File: config.mk
export PLATFORM = ihp-sg13g2
export DESIGN_NAME = uart_tx
export DESIGN_NICKNAME = d
export VERILOG_FILES = /design/src/rtl/uart_pkg.sv /design/src/rtl/uart_baud_gen.sv /design/src/rtl/uart_tx.sv
export SDC_FILE = /design/constraint.sdc
export NUM_CORES = 1
export LEC_CHECK = 0
export BUFFER_PORTS_ARGS = -buffer_cell sg13g2_buf_4
export CAP_MARGIN = 20
export CELL_PAD_IN_SITES_DETAIL_PLACEMENT = 1
export CELL_PAD_IN_SITES_GLOBAL_PLACEMENT = 2
export CORE_MARGIN = 20
export CORE_UTILIZATION = 30
export CTS_BUF_LIST = sg13g2_buf_8
export CTS_CLUSTER_DIAMETER = 150
export CTS_CLUSTER_SIZE = 6
export DETAILED_ROUTE_END_ITERATION = 12
export GPL_TIMING_DRIVEN = 0
export PLACE_DENSITY_LB_ADDON = 0.1
export SKIP_LAST_GASP = 1
export SLEW_MARGIN = 20
export SYNTH_ARGS = -nofsm -noshare
export SYNTH_HDL_FRONTEND = slang
export SYNTH_HIERARCHICAL = 1
export SYNTH_SLANG_ARGS = --single-unit
File: constraint.sdc
create_clock -name i_clk -period 3.1 [get_ports i_clk]
set_input_delay 0.62 -clock i_clk [delete_from_list [all_inputs] [get_ports i_clk]]
set_output_delay 0.62 -clock i_clk [all_outputs]
set_load 0.02 [all_outputs]
File: src/rtl/uart_pkg.sv
// Shared UART definitions: transmitter state encoding and parity mode codes.
// The receiver uses the same parity codes.
package uart_pkg;

  typedef enum logic [2:0] {
    IDLE,
    START,
    DATA,
    PARITY,
    STOP
  } uart_tx_state_t;

  localparam int PAR_NONE = 0;
  localparam int PAR_ODD  = 1;
  localparam int PAR_EVEN = 2;

endpackage

File: src/rtl/uart_baud_gen.sv
// Bit-period counter: counts 0..CLKS_PER_BIT-1 and flags the terminal count.
// i_clear holds the counter at zero so the first bit after a start is full length.
module uart_baud_gen #(
  parameter int CLKS_PER_BIT = 868
) (
  input  logic i_clk,
  input  logic i_reset,
  input  logic i_clear,
  output logic o_tick
);

  localparam int CW = (CLKS_PER_BIT > 1) ? $clog2(CLKS_PER_BIT) : 1;
  localparam logic [CW-1:0] TERM = CW'(CLKS_PER_BIT - 1);

  logic [CW-1:0] cnt;

  always_ff @(posedge i_clk) begin
    if (i_reset || i_clear) begin
      cnt <= '0;
    end else if (cnt == TERM) begin
      cnt <= '0;
    end else begin
      cnt <= cnt + 1'b1;
    end
  end

  assign o_tick = (cnt == TERM) && !i_clear;

endmodule

File: src/rtl/uart_tx.sv
// UART transmitter: start bit, DATA_BITS payload LSB-first, optional parity, 1 or 2 stop bits.
// All outputs come straight from registers.
module uart_tx
  import uart_pkg::*;
#(
  parameter int CLKS_PER_BIT = 868,
  parameter int DATA_BITS    = 8,
  parameter int PARITY       = 0,
  parameter int STOP_BITS    = 1
) (
  input  logic       i_clk,
  input  logic       i_reset,
  input  logic       i_tx_start,
  input  logic [7:0] i_tx_data,
  output logic       o_tx_done,
  output logic       o_tx_busy,
  output logic       o_tx_serial
);

  localparam logic [2:0] LAST_IDX  = 3'(DATA_BITS - 1);
  localparam logic [7:0] DATA_MASK = 8'((1 << DATA_BITS) - 1);

  // Handshake: i_tx_start is a request that is honoured only while o_tx_done=1
  // (state IDLE); the accepting edge drops o_tx_done, and strobes seen while busy are dropped.
  uart_tx_state_t state, state_n;
  logic [7:0] shreg, shreg_n;
  logic [2:0] bit_idx, bit_idx_n;
  logic       par_bit, par_bit_n;
  logic       stop_cnt, stop_cnt_n;
  logic       serial_q, serial_n;
  logic       done_q, done_n;
  logic       tick;
  logic [7:0] data_m;

  assign data_m = i_tx_data & DATA_MASK;

  uart_baud_gen #(
    .CLKS_PER_BIT(CLKS_PER_BIT)
  ) u_baud (
    .i_clk  (i_clk),
    .i_reset(i_reset),
    .i_clear(state == IDLE),
    .o_tick (tick)
  );

  always_comb begin
    state_n    = state;
    shreg_n    = shreg;
    bit_idx_n  = bit_idx;
    par_bit_n  = par_bit;
    stop_cnt_n = stop_cnt;
    serial_n   = serial_q;
    done_n     = done_q;
    case (state)
      IDLE: begin
        serial_n = 1'b1;
        done_n   = 1'b1;
        if (i_tx_start) begin
          shreg_n    = data_m;
          par_bit_n  = (PARITY == PAR_ODD) ? ~^data_m : ^data_m;
          bit_idx_n  = '0;
          stop_cnt_n = 1'b0;
          state_n    = START;
          serial_n   = 1'b0;
          done_n     = 1'b0;
        end
      end
      START: begin
        if (tick) begin
          state_n  = DATA;
          serial_n = shreg[0];
        end
      end
      DATA: begin
        if (tick) begin
          if (bit_idx == LAST_IDX) begin
            if (PARITY != PAR_NONE) begin
              state_n  = uart_pkg::PARITY;
              serial_n = par_bit;
            end else begin
              state_n  = STOP;
              serial_n = 1'b1;
            end
          end else begin
            // Line is registered, so the next bit is the one about to reach shreg[0].
            shreg_n   = shreg >> 1;
            serial_n  = shreg[1];
            bit_idx_n = bit_idx + 3'd1;
          end
        end
      end
      uart_pkg::PARITY: begin
        if (tick) begin
          state_n  = STOP;
          serial_n = 1'b1;
        end
      end
      STOP: begin
        serial_n = 1'b1;
        if (tick) begin
          if (STOP_BITS == 2 && !stop_cnt) begin
            stop_cnt_n = 1'b1;
          end else begin
            state_n = IDLE;
            done_n  = 1'b1;
          end
        end
      end
      default: begin
        state_n  = IDLE;
        serial_n = 1'b1;
        done_n   = 1'b1;
      end
    endcase
  end

  always_ff @(posedge i_clk) begin
    if (i_reset) begin
      state    <= IDLE;
      shreg    <= '0;
      bit_idx  <= '0;
      par_bit  <= 1'b0;
      stop_cnt <= 1'b0;
      serial_q <= 1'b1;
      done_q   <= 1'b1;
    end else begin
      state    <= state_n;
      shreg    <= shreg_n;
      bit_idx  <= bit_idx_n;
      par_bit  <= par_bit_n;
      stop_cnt <= stop_cnt_n;
      serial_q <= serial_n;
      done_q   <= done_n;
    end
  end

  assign o_tx_serial = serial_q;
  assign o_tx_done   = done_q;
  assign o_tx_busy   = ~done_q;

endmodule
### Yosys cells after proc, flatten, opt, wreduce, memory -nomap -nowiden

Index checks and enable logic that the tools add are counted.

| operators by class | value |
|---|---|
| add/sub/neg operators | 2 |
| equal/unequal tests | 13 |
| muxes and demuxes | 22 |
| bitwise logic cells | 2 |
| reduce and logical (&&, ||, !) cells | 11 |

Operators by type and width:

| operator | number |
|---|---|
| two-way mux 3 bit | 9 |
| two-way mux 8 bit | 3 |
| one-hot mux 8 bit (2 select lines) | 1 |
| one-hot mux 3 bit (5 select lines) | 1 |
| inequality test 2 bit (second input constant) | 7 |
| adder 10 x 1 -> 10 bit (second input constant) | 1 |
| equality test 10 bit (second input constant) | 1 |
| equality test 3 x 2 -> 1 bit (second input constant) | 2 |
| equality test 3 bit (second input constant) | 2 |
| one-hot mux 3 bit (2 select lines) | 1 |
| AND reduction 6 bit | 1 |
| two-way mux 1 bit | 5 |
| one-hot mux 1 bit (4 select lines) | 1 |
| AND reduction 4 bit | 1 |
| adder 3 x 1 -> 3 bit (second input constant) | 1 |
| equality test 3 x 1 -> 1 bit (second input constant) | 1 |
| logical NOT 3 bit | 1 |
| one-hot mux 1 bit (3 select lines) | 1 |
| AND reduction 3 bit | 1 |
| OR reduction 3 bit | 1 |
| inverter 1 bit | 2 |
| AND reduction 2 bit | 1 |
| nonzero test 2 bit | 1 |
| OR reduction 2 bit | 1 |
| 3 further kinds | 3 |

| word-level totals | value |
|---|---|
| register bits | 26 |
| word-level logic and storage cells | 56 |

### Depth between registers and ports, before layout

Gate-level depths: netlist of run 1.

| logic depth | value |
|---|---|
| depth after elaboration | 5 |
| gate-level depth with buffers | 8 |

### Hierarchy

Netlist of run 1, hierarchy kept.

By module, submodules not included:

| module | instances | cells each | area an instance (um^2) |
|---|---|---|---|
| uart_tx | 1 | 127 | 1,910.5 |
| uart_baud_gen | 1 | 48 | 880.0 |

### Worst setup path after synthesis of run 1

No wires, ideal clock.

| timing path | value |
|---|---|
| kind | reg2reg |
| from | register u_baud.cnt[1] |
| to | register bit_idx[2] |
| library setup time | 0.121 ns |
| arrival | 1.162 ns |
| data required time | 2.979 ns |
| path slack | 1.817 ns |
| cell stages (with the launch flop) | 9 |
| path buffers | 1 |
| cell sequence | dfrbpq_1 and4_1 nand4_1 nor2_1 buf_1 nand2_1 nor3_1 a21oi_1 nor2b_1 |

| between the ends | value |
|---|---|
| cells in the longest elaborated chain, start to end | 4 |

Ends and longest elaborated chain:

| element | line | text |
|---|---|---|
| start: declaration | uart_baud_gen.sv:15 | `logic [CW-1:0] cnt;` |
| start signal: assignment | uart_baud_gen.sv:23 | `cnt <= cnt + 1'b1;` |
| equality test 10 bit | uart_baud_gen.sv:27 | `assign o_tick = (cnt == TERM) && !i_clear;` |
| logical AND 1 bit | uart_baud_gen.sv:27 |  |
| via tick | uart_tx.sv:32 | `logic tick;` |
| inequality test 2 bit (no source line) | n/a |  |
| AND reduction 4 bit (no source line) | n/a |  |
| end signal: assignment | uart_tx.sv:129 | `bit_idx <= bit_idx_n;` |
| end: declaration | uart_tx.sv:27 | `logic [2:0] bit_idx, bit_idx_n;` |

The timed path passes the listed nets, and every way through them passes these cells.
A chain may end at the register's enable or synchronous reset.

### Worst setup path after layout of run 1

| timing path | value |
|---|---|
| from | register u_baud.cnt[1] |
| to | register shreg[4] |

| between the ends | value |
|---|---|
| cells in the longest elaborated chain, start to end | 4 |

Ends and longest elaborated chain:

| element | line | text |
|---|---|---|
| equality test 10 bit | uart_baud_gen.sv:27 |  |
| logical AND 1 bit | uart_baud_gen.sv:27 |  |
| via tick | uart_tx.sv:32 |  |
| inequality test 2 bit (no source line) | n/a |  |
| AND reduction 4 bit (no source line) | n/a |  |
| end signal: assignment | uart_tx.sv:128 | `shreg <= shreg_n;` |
| end: declaration | uart_tx.sv:26 | `logic [7:0] shreg, shreg_n;` |

The timed path passes the listed nets, and every way through them passes these cells.

==> results.json, run 1 <==
{
  "finalSetupViolCount": 0,
  "period_needed_ns": 1.628,
  "portBuffers": 13,
  "irDropWorstVdd_v": 0.003769,
  "antenna_cells": 0,
  "cts_setup_buffers": 0,
  "clk_latency_ns": 0.14,
  "timing.rr.end": "shreg[4]$_SDFFE_PP0P_",
  "synth-seq-cells": 26,
  "die_y_um": 136.4,
  "worst_ep_required_time_ns": 3.11,
  "synth_seq_area_share_pct": 45.64,
  "cts_resized": 0,
  "max_stage_delay_ns": 0.23,
  "initial_core_util_pct": 32.04,
  "drt_iter0_drc": 46,
  "placed_area_mm2": 0.003211,
  "wl_per_cell_um": 24.56,
  "final_hold_viol_count": 0,
  "clock_path_buffers": 2,
  "ios": 14,
  "cp.arrival_ns": 1.64,
  "drv_fanout": 0,
  "cts.sinks": 26,
  "skew_ns": 0.003532,
  "first_global_vias": 1482,
  "grt_use_total_pct": 4.527,
  "intPower_mw": 0.6214,
  "critPathMaxFanout": 8,
  "dp_hpwl_um": 4253,
  "coreArea_mm2": 0.008709,
  "vias_per_cell": 5.815,
  "gr-total-overflow": 0,
  "synth.most_common_cell": "nor2_1",
  "clk_pin_slew_ns": 0.03,
  "antenna_found_initial": 0,
  "seqCellArea_mm2": 0.001274,
  "drive_above_1_share_pct": 12.78,
  "seqPwrFrac_pct": 64.2,
  "syn_inst": 175,
  "tapCellCount": 0,
  "yosys.cell_types.count": 34,
  "nNetsFinal": 238,
  "worstHoldPathType": "reg2reg",
  "status": "complete, no violations",
  "period_share_pct": 52.52,
  "die_w_um": 136.4,
  "gp_congestion": 0.4854,
  "final_max_slew_viol_count": 0,
  "synth_area_leaders": "dfrbpq_1, a221oi_1, nor2_1",
  "htree_levels": 2,
  "path_depth": 9,
  "synth_area_leader_cell": "dfrbpq_1",
  "finalSetupTns_ns": 0,
  "ys_warn_count": 4,
  "worstRegToRegCells": 9,
  "combinationalPowerShare_pct": 8.4,
  "stdcell_area_mm2": 0.003340,
  "crit_path_top_delay_cell": "dfrbpq_1",
  "crit_end": "shreg[4]$_SDFFE_PP0P_",
  "leakage_nw": 329.6,
  "critPathLaunchType": "flip-flop",
  "drt_wl_total_um": 5576,
  "cts_tree": "done",
  "slew_headroom_pct": 90.37,
  "synth_top_area_share_pct": 45.64,
  "ctsHoldBuffers": 0,
  "grt_max_degree": 9,
  "r2r-start": "u_baud/cnt[1]$_SDFF_PP0_",
  "net-switching-power_mw": 0.1220,
  "reg2reg_slack_ns": 1.47,
  "crit_start": "u_baud/cnt[1]$_SDFF_PP0_",
  "crit_chain": "and4_1 -> nand4_1 -> nor2_1 -> buf_1 -> buf_1 -> nor2b_1 -> nor4_1 -> a221oi_1 -> a221oi_1",
  "crit_buf_inv": 2,
  "multiInputGateArea_mm2": 0.001294,
  "end_kind": "flip-flop",
  "powerDensity_mw_per_mm2": 222.7,
  "worst_slew_pin_slew_ns": 0.2416,
  "criticalPathCategory": "reg2reg",
  "synthTopCellsByCount": "nor2_1, dfrbpq_1, a221oi_1",
  "area_growth_pct": 19.70,
  "grt_pass1_wl_um": 9266,
  "dieArea_mm2": 0.01862,
  "synth_ff_type": "dfrbpq_1",
  "fmax_ghz": 0.6143,
  "rows": 24,
  "route.antenna.remaining_nets": 0,
  "maxCapViolations": 0,
  "synth_area_mm2": 0.002791,
  "final_util_pct": 38.35,
  "rsz0062_at_grt": "no",
  "vias": 1320,
  "first_pass_iters": 4,
  "root_buffer": "buf_8",
  "numCtsBuffers": 5,
  "nFillCells": 635,
  "syn_area_per_cell_um2": 15.95,
  "swShare_pct": 16.40,
  "p_clk_share_pct": 27.4,
  "drc": 0,
  "cp_top_family": "simple AND/OR/NAND/NOR gates"
}
[metal layers]
metal,wire [um],track usage [%]
Metal5,0,0
Metal2,2806,10.62
Metal3,2686,7.790
Metal4,83,0
[logic make-up (layout without fill, tap and decap cells)]
kind of cell	after synthesis	count (layout)	share of synthesized area, %
XOR/XNOR	9	9	4.682
flip-flops	26	26	45.64
AO/OA/AOI/OAI	29	29	13.20
other	2	26	0.5202
buffers and inverters	23	51	7.477
AND/OR/NAND/NOR	86	86	28.48
[flip-flops by register name, summed over array words and instances (netlist names)]
name	cells
bit_idx	3
o_tx_done	1
o_tx_serial	1
shreg	8
state	3
u_baud/cnt	10
[final cells by class]
cell class              count  share of cell area [%]
plain buffers              10                   4.128
inverters                  13                   2.118
clock buffers               5                   3.531
tie cells                  26                   5.649
repair buffers             21                   7.387
clock inverters             2                  0.3259
multi-input cells         124                   38.73
flip-flops and latches     26                   38.13
[per-stage QoR]
step / setup slack [ns] / hold WS (ns) / cells / power (mW)
final: 1.472 / 0.2964 / 227 / 0.7437
after global routing: 1.289 / 0.3180 / 227 / 0.7728
after global placement: 1.470 / 0.2784 / 212 / 0.5411
after CTS: 1.423 / 0.2953 / 227 / 0.7534
after detailed placement: 1.434 / 0.2865 / 220 / 0.5443
after floorplan: 1.817 / 0.2603 / 199 / 0.5198
[worst reg2reg max path: stages, from the launching register on]
cell,delay [ns]
dfrbpq_1,0.23
and4_1,0.18
nand4_1,0.16
nor2_1,0.19
buf_1,0.15
buf_1,0.20
nor2b_1,0.16
nor4_1,0.05
a221oi_1,0.10
a221oi_1,0.06
[worst min path at each step]
stage / start / to / slack, ns / cells after the start
2_1_floorplan: bit_idx[2]$_SDFFE_PP0P_ / bit_idx[2]$_SDFFE_PP0P_ / 0.26 / 2
3_3_place_gp: bit_idx[2]$_SDFFE_PP0P_ / bit_idx[2]$_SDFFE_PP0P_ / 0.28 / 2
3_5_place_dp: bit_idx[2]$_SDFFE_PP0P_ / bit_idx[2]$_SDFFE_PP0P_ / 0.29 / 2
4_1_cts: bit_idx[2]$_SDFFE_PP0P_ / bit_idx[2]$_SDFFE_PP0P_ / 0.30 / 2
5_1_grt: bit_idx[2]$_SDFFE_PP0P_ / bit_idx[2]$_SDFFE_PP0P_ / 0.32 / 2
6_report: bit_idx[2]$_SDFFE_PP0P_ / bit_idx[2]$_SDFFE_PP0P_ / 0.30 / 2
[cell usage in the layout (no fill, tap or decap)]
| cell type | count |
|---|---|
| a21o_1 | 1 |
| nand2_1 | 6 |
| buf_2 | 1 |
| or2_1 | 1 |
| nand3_1 | 4 |
| xnor2_1 | 4 |
| nor4_2 | 1 |
| a21oi_1 | 4 |
| and2_1 | 3 |
| and3_1 | 2 |
| a22oi_1 | 2 |
| nor3_2 | 1 |
| nand2b_1 | 3 |
| inv_1 | 15 |
| or4_1 | 1 |
| nor4_1 | 7 |
| xor2_1 | 5 |
| dfrbpq_1 | 26 |
| o21ai_1 | 4 |
| buf_4 | 15 |
| buf_8 | 8 |
| a221oi_1 | 17 |
| nand2_2 | 1 |
| buf_1 | 12 |
| and4_1 | 2 |
| nand4_1 | 2 |
| nor2_2 | 1 |
| nor2_1 | 27 |
| nor2b_1 | 15 |
| nor3_1 | 6 |
| tiehi | 26 |
| nand3b_1 | 1 |
| a21oi_2 | 1 |
| or3_1 | 2 |
[power groups by stage]
stage	Sequential [mW]	Clock [mW]	Combinational (mW)
6_report	0.478	0.204	0.0623
5_1_grt	0.479	0.224	0.0699
4_1_cts	0.478	0.213	0.0627
3_5_place_dp	0.482	0	0.0624
3_3_place_gp	0.482	0	0.0596
2_1_floorplan	0.481	0	0.0387
(Power assumes the default switching activity.)
==> run 2: changes to the inputs <==
Settings changed: ABC_AREA set to 1.
Clock period 3.1 ns to 1.35 ns, I/O delays scaled along.
==> run 2 against run 1 <==
Against the previous run: routed wire length down 11%; combinational power rose to 18 times the previous value; clock skew fell by 0.0015 ns; global-route usage is 0.45 points lower; largest power group unchanged; highest routed layer unchanged.
==> results.json, run 2 <==
{
  "die_w_um": 134.2,
  "die_y_um": 134.2,
  "final_max_slew_viol_count": 0,
  "cts_tree": "done",
  "syn_inst": 197,
  "fin_ws_ns": 0.1103,
  "gr-total-overflow": 0,
  "htree_levels": 2,
  "worstHoldPathType": "reg2reg",
  "root_buffer": "buf_8",
  "irDropWorstVdd_v": 0.009375,
  "vias": 1273,
  "powerDensity_mw_per_mm2": 910.1,
  "stdcell_area_mm2": 0.003279,
  "clock_path_buffers": 2,
  "drc": 0,
  "drt_wl_total_um": 4973,
  "final_hold_viol_count": 0,
  "rows": 24,
  "worst_slew_pin_slew_ns": 0.2255,
  "cp.arrival_ns": 1.27,
  "grt_max_degree": 9,
  "placed_area_mm2": 0.003045,
  "portBuffers": 13,
  "drive_above_1_share_pct": 18.73,
  "synth_seq_area_share_pct": 47.89,
  "end_kind": "flip-flop",
  "antenna_found_initial": 0,
  "synth.most_common_cell": "nand2_1",
  "p_clk_share_pct": 16.0,
  "tapCellCount": 0,
  "critPathMaxFanout": 8,
  "ys_warn_count": 4,
  "largest_reg_flops": 10,
  "slew_headroom_pct": 91.01,
  "dieArea_mm2": 0.01800,
  "drv_fanout": 0,
  "area_growth_pct": 23.26,
  "leakage_nw": 314.8,
  "first_global_vias": 1404,
  "gp_congestion": 0.4850,
  "reg_top3": "u_baud/cnt x10, shreg x8",
  "net-switching-power_mw": 0.9234,
  "period_needed_ns": 1.240,
  "drt_iter0_drc": 42,
  "skew_ns": 0.002071,
  "synth_ff_type": "dfrbpq_1",
  "maxCapViolations": 0,
  "criticalPathCategory": "reg2reg",
  "coreArea_mm2": 0.008491,
  "synth-seq-cells": 26,
  "pre_cts_ws_ns": -0.2466,
  "final_common_cell": "nand2_1",
  "seqPwrFrac_pct": 46.1,
  "yosys.cell_types.count": 25,
  "dp_hpwl_um": 3801,
  "initial_core_util_pct": 31.32,
  "power_mw": 2.984,
  "route.antenna.remaining_nets": 0,
  "synthTopCellsByCount": "nand2_1, nor2_1, inv_1",
  "cts.sinks": 26,
  "numCtsBuffers": 5,
  "instances_no_fill": 251,
  "synth_area_leaders": "dfrbpq_1, nand2_1, nor2_1",
  "finalSetupViolCount": 0,
  "fmax_ghz": 0.8067,
  "period_share_pct": 91.83,
  "grt_pass1_wl_um": 8172,
  "critPathLaunchType": "flip-flop",
  "swShare_pct": 30.95,
  "synth_area_mm2": 0.002660,
  "syn_area_per_cell_um2": 13.50,
  "final_cell_mix": "nand2_1, nor2_1, inv_1, tiehi, dfrbpq_1",
  "dp_cells": 237,
  "combinationalPowerShare_pct": 37.9,
  "ios": 14,
  "grt_use_total_pct": 4.074,
  "largest_register": "u_baud/cnt",
  "first_pass_iters": 4,
  "nNetsFinal": 262,
  "intPower_mw": 2.060,
  "vias_per_cell": 5.072,
  "synth_top_area_share_pct": 47.89,
  "worst_ep_required_time_ns": 1.38,
  "clk_pin_slew_ns": 0.03,
  "status": "complete, no violations",
  "synth_area_leader_cell": "dfrbpq_1",
  "antenna_cells": 0,
  "wl_per_cell_um": 19.81,
  "clk_latency_ns": 0.14
}
-- run 2: layout make-up --
type | count | area, um2
repair buffers | 23 | 275.8
multi-input cells | 136 | 1194
inverters | 29 | 165.1
clock buffers | 5 | 117.9
clock inverters | 2 | 10.89
fillers | 632 | 5213
tie cells | 26 | 188.7
plain buffers | 4 | 48.99
flip-flops and latches | 26 | 1277
-- run 2: final timing paths --
| check | to | start | cells after the start | slack (ns) |
|---|---|---|---|---|
| hold reg to reg | u_baud/cnt[0]$_SDFF_PP0_ | u_baud/cnt[0]$_SDFF_PP0_ | 1 | 0.28 |
| setup reg to reg | bit_idx[0]$_SDFFE_PP0P_ | u_baud/cnt[8]$_SDFF_PP0_ | 10 | 0.11 |
| hold / removal | u_baud/cnt[0]$_SDFF_PP0_ | u_baud/cnt[0]$_SDFF_PP0_ | 1 | 0.28 |
| setup / recovery | bit_idx[0]$_SDFFE_PP0P_ | u_baud/cnt[8]$_SDFF_PP0_ | 10 | 0.11 |
-- run 2: timing repair --
| item | CTS | global route |
|---|---|---|
| pin swaps | 2 | 4 |
| setup buffers | 1 | 6 |
| hold buffers | 0 | 0 |
| setup endpoints to repair | 12 | 15 |
| endpoints found under the hold margin | 0 | 0 |
| gates resized for setup | 5 | 9 |
-- run 2: worst max-delay path: stages, from the launching register on --
cell and delay, ns:
dfrbpq_2 0.20, nand4_1 0.14, nand3b_1 0.18, nor2_2 0.10, inv_2 0.05, nand2_2 0.07, nand2_2 0.08, buf_8 0.09
buf_4 0.09, nand2_2 0.03, nor2b_2 0.09
-- run 2: cells by family after synthesis --
kind of cell              count (synthesis)  share of synthesized area (%)
AOI/OAI and AO/OA                        19                          6.480
xor gates and xnor gates                  1                         0.5457
buffers and inverters                    33                          7.913
DFF                                      26                          47.89
other                                     2                         0.5457
and+or+nand+nor                         116                          36.63
-- run 2: per-layer routing --
metal / routed length [um] / part of all wire [%] / vias up / global-route usage, %
Metal5: 0 / 0 / - / 0
Metal4: 7 / 0.14 / 0 / 0
Metal3: 2283 / 46 / 2 / 7.026
Metal2: 2682 / 54 / 554 / 9.563
Metal1: - / - / 717 / -
-- run 2: per-stage QoR --
| step | utilization (%) | TNS (ns) | hold slack [ns] |
|---|---|---|---|
| final | 38.61 | 0 | 0.2798 |
| after global routing | 38.61 | -0.0004488 | 0.2877 |
| after CTS | 37.61 | 0 | 0.2776 |
| after detailed placement | 35.85 | -1.960 | 0.2778 |
| after global placement | 35.60 | -0.3687 | 0.2714 |
| after floorplan | - | 0 | 0.2579 |
-- run 2: power groups by stage --
stage	Sequential [mW]	Combinational [mW]	Clock, mW
after floorplan	1.38	0.739	0
after global placement	1.38	0.997	0
after detailed placement	1.39	1.04	0
after CTS	1.37	1.07	0.499
after global routing	1.39	1.28	0.531
final	1.38	1.13	0.476
==> run 3: changes to the inputs <==
Settings changed: ABC_AREA 1 to unset, CELL_PAD_IN_SITES_DETAIL_PLACEMENT 1 to unset, CELL_PAD_IN_SITES_GLOBAL_PLACEMENT 2 to unset, PLACE_DENSITY_LB_ADDON 0.1 to unset, SYNTH_HIERARCHICAL 1 to unset.
==> run 3 against run 2 <==
Against the previous run: combinational power down 90%; synthesized cell count down 16%; via count down 7.0%; largest power group unchanged; non-clock buffer count up 2; sequential cell count unchanged; utilization up 0.59 points; final cell count down 13%; first-iteration DRC count up 55%; cell area down 3.2%.
==> results.json, run 3 <==
{
  "status": "complete, no violations",
  "die_w_um": 133.3,
  "hold_depth": 1,
  "worstRegToRegCells": 7,
  "synth.most_common_cell": "nor2_1",
  "worst_ep_required_time_ns": 1.35,
  "worstHoldPathType": "reg2reg",
  "grt_max_degree": 9,
  "final_hold_viol_count": 0,
  "nFillCells": 526,
  "root_buffer": "buf_8",
  "muxShareOfSynthArea_pct": 2.085,
  "slew_headroom_pct": 91.69,
  "finalSetupTns_ns": 0,
  "portBuffers": 13,
  "initial_core_util_pct": 32.25,
  "final_common_cell": "nor2_1",
  "drt_iter0_drc": 65,
  "cts_tree": "done",
  "grt_pass1_wl_um": 6890,
  "wl_per_cell_um": 19.61,
  "end_kind": "flip-flop",
  "wl_metal2_um": 2282,
  "dp_hpwl_um": 3369,
  "gr-total-overflow": 0,
  "routed-wl-metal3_um": 1925,
  "rsz0062_at_grt": "no",
  "drc": 0,
  "min-delay-start": "u_baud.cnt[0]$_SDFF_PP0_",
  "synth-simple-area-share_pct": 26.20,
  "reg2reg_slack_ns": 0.11,
  "drive_above_1_share_pct": 12.84,
  "gp_congestion": 0.4670,
  "synth_area_mm2": 0.002611,
  "clock_path_buffers": 2,
  "criticalPathCategory": "reg2reg",
  "antenna_cells": 0,
  "critPathLaunchType": "flip-flop",
  "largest_reg_flops": 10,
  "fmax_ghz": 0.8089,
  "cts.sinks": 26,
  "cp.arrival_ns": 1.23,
  "max_stage_delay_ns": 0.20,
  "area_growth_pct": 21.54,
  "drt_wl_total_um": 4274,
  "clk_latency_ns": 0.14,
  "synth_ff_type": "dfrbpq_1",
  "route.antenna.remaining_nets": 0,
  "grt_use_total_pct": 3.410,
  "period_share_pct": 91.58,
  "skew_ns": 0.0009380,
  "irDropWorstVdd_v": 0.003288,
  "leakage_nw": 318.2,
  "clk_pin_slew_ns": 0.03,
  "first_global_vias": 1212,
  "synth-seq-cells": 26,
  "synth_top_area_share_pct": 48.79,
  "synthTopCellsByCount": "nor2_1, dfrbpq_1, a21oi_1",
  "crit_chain": "and2_2 -> buf_8 -> nand4_1 -> o21ai_1 -> buf_4 -> nand2_2 -> a221oi_1",
  "powerDensity_mw_per_mm2": 523.3,
  "timing.rr.end": "shreg[1]$_SDFFE_PP0P_",
  "critPathMaxFanout": 7,
  "finalSetupViolCount": 0,
  "worstHoldEndpoint": "u_baud.cnt[0]$_SDFF_PP0_",
  "drv_fanout": 0,
  "syn_area_per_cell_um2": 15.82,
  "synth_comb_area_leader": "simple AND/OR/NAND/NOR gates",
  "crit_path_top_delay_cell": "dfrbpq_2",
  "vias": 1184,
  "synth-xor-area-share_pct": 5.004,
  "vias_per_cell": 5.431,
  "period_needed_ns": 1.236,
  "r2r-start": "u_baud.cnt[1]$_SDFF_PP0_",
  "dieArea_mm2": 0.01777,
  "synth_area_leaders": "dfrbpq_1, nor2_1, a21oi_1",
  "ys_warn_count": 1,
  "ios": 14,
  "numCtsBuffers": 5,
  "synth_area_leader_cell": "dfrbpq_1",
  "rows": 23,
  "die_y_um": 133.3,
  "final_max_slew_viol_count": 0,
  "maxCapViolations": 0,
  "synth_compound_area_share_pct": 12.23,
  "first_pass_iters": 4,
  "antenna_found_initial": 0,
  "yosys.cell_types.count": 32,
  "largest_register": "u_baud.cnt",
  "route.metal4.wl_um": 66,
  "coreArea_mm2": 0.008096,
  "worst_slew_pin_slew_ns": 0.2084,
  "pre_cts_ws_ns": 0.03040,
  "nNetsFinal": 229,
  "fin_ws_ns": 0.1137,
  "synth_seq_area_share_pct": 48.79,
  "syn_inst": 165,
  "tapCellCount": 0,
  "htree_levels": 2,
  "reg_top3": "u_baud.cnt x10, shreg x8",
  "final_cell_mix": "nor2_1, tiehi, dfrbpq_1, buf_4"
}
[run 3: changes by cell type in the layout (fill, tap and decap cells not counted), sizes merged, moves of 6 or more]
cell	previous run	this run
nand3	14	6
nor3	11	3
nand4	1	7
xor2	0	6
a221oi	0	8
nand2	45	8
inv	31	13
[run 3: worst max-delay path by stage]
stage | start | to | cells after the start
after floorplan | u_baud.cnt[0]$_SDFF_PP0_ | shreg[0]$_SDFFE_PP0P_ | 7
final | u_baud.cnt[1]$_SDFF_PP0_ | shreg[1]$_SDFFE_PP0P_ | 7
after detailed placement | u_baud.cnt[0]$_SDFF_PP0_ | shreg[6]$_SDFFE_PP0P_ | 7
after global routing | u_baud.cnt[0]$_SDFF_PP0_ | shreg[6]$_SDFFE_PP0P_ | 7
after global placement | u_baud.cnt[0]$_SDFF_PP0_ | shreg[5]$_SDFFE_PP0P_ | 7
after CTS | u_baud.cnt[0]$_SDFF_PP0_ | shreg[6]$_SDFFE_PP0P_ | 7
[run 3: metal layers]
layer,GRT usage [%],up-vias,part of all wire (%)
Metal3,5.427,11,45
Metal1,-,667,-
Metal2,8.614,506,53
Metal5,0,-,0
Metal4,0,0,1.5
[run 3: report_power, final]
group,switching (mW),total [mW],internal [mW]
Combinational,0.0645,0.118,0.0538
Clock,0.180,0.458,0.278
Sequential,0.00990,1.08,1.07
Total,0.254,1.66,1.41
[run 3: stage by stage]
step,utilization (%),std cells,hold WS (ns),area [um2],total power [mW]
after CTS,38.86,215,0.2776,3146,1.671
after global routing,39.20,218,0.2833,3173,1.713
final,39.20,218,0.2701,3173,1.661
after detailed placement,37.27,208,0.2885,3017,1.210
after global placement,36.82,203,0.2900,2981,1.207
after floorplan,-,190,0.2686,2792,1.164
[run 3: what timing repair did]
item                                    4_1_cts  5_1_grt
resized for setup                             0        3
hold buffers                                  0        0
endpoints found under the setup margin        0        8
setup buffers                                 0        3
[run 3: final cells by class]
cell class / count / area, um2 / share of cell area (%)
sequential: 26 / 1277 / 40.25
multi-input combinational: 119 / 1188 / 37.45
timing repair buffer: 21 / 248.6 / 7.833
tie: 26 / 188.7 / 5.946
clock buffer: 5 / 117.9 / 3.716
buffer: 8 / 81.65 / 2.573
inverter: 11 / 59.88 / 1.887
clock inverter: 2 / 10.89 / 0.3431
[run 3: logic make-up after synthesis]
group                     count (synthesis)
and+or+nand+nor                          77
AOI/OAI and AO/OA                        30
DFF                                      26
buffers and inverters                    19
xor gates and xnor gates                  9
muxes                                     3
other                                     1
[run 3: worst max-delay path, delay by kind of cell, from the launching register on]
family | cells | cell delay (ns)
flip-flops | 1 | 0.20
AO/OA/AOI/OAI | 2 | 0.33
buffers and inverters | 2 | 0.22
AND/OR/NAND/NOR | 3 | 0.34
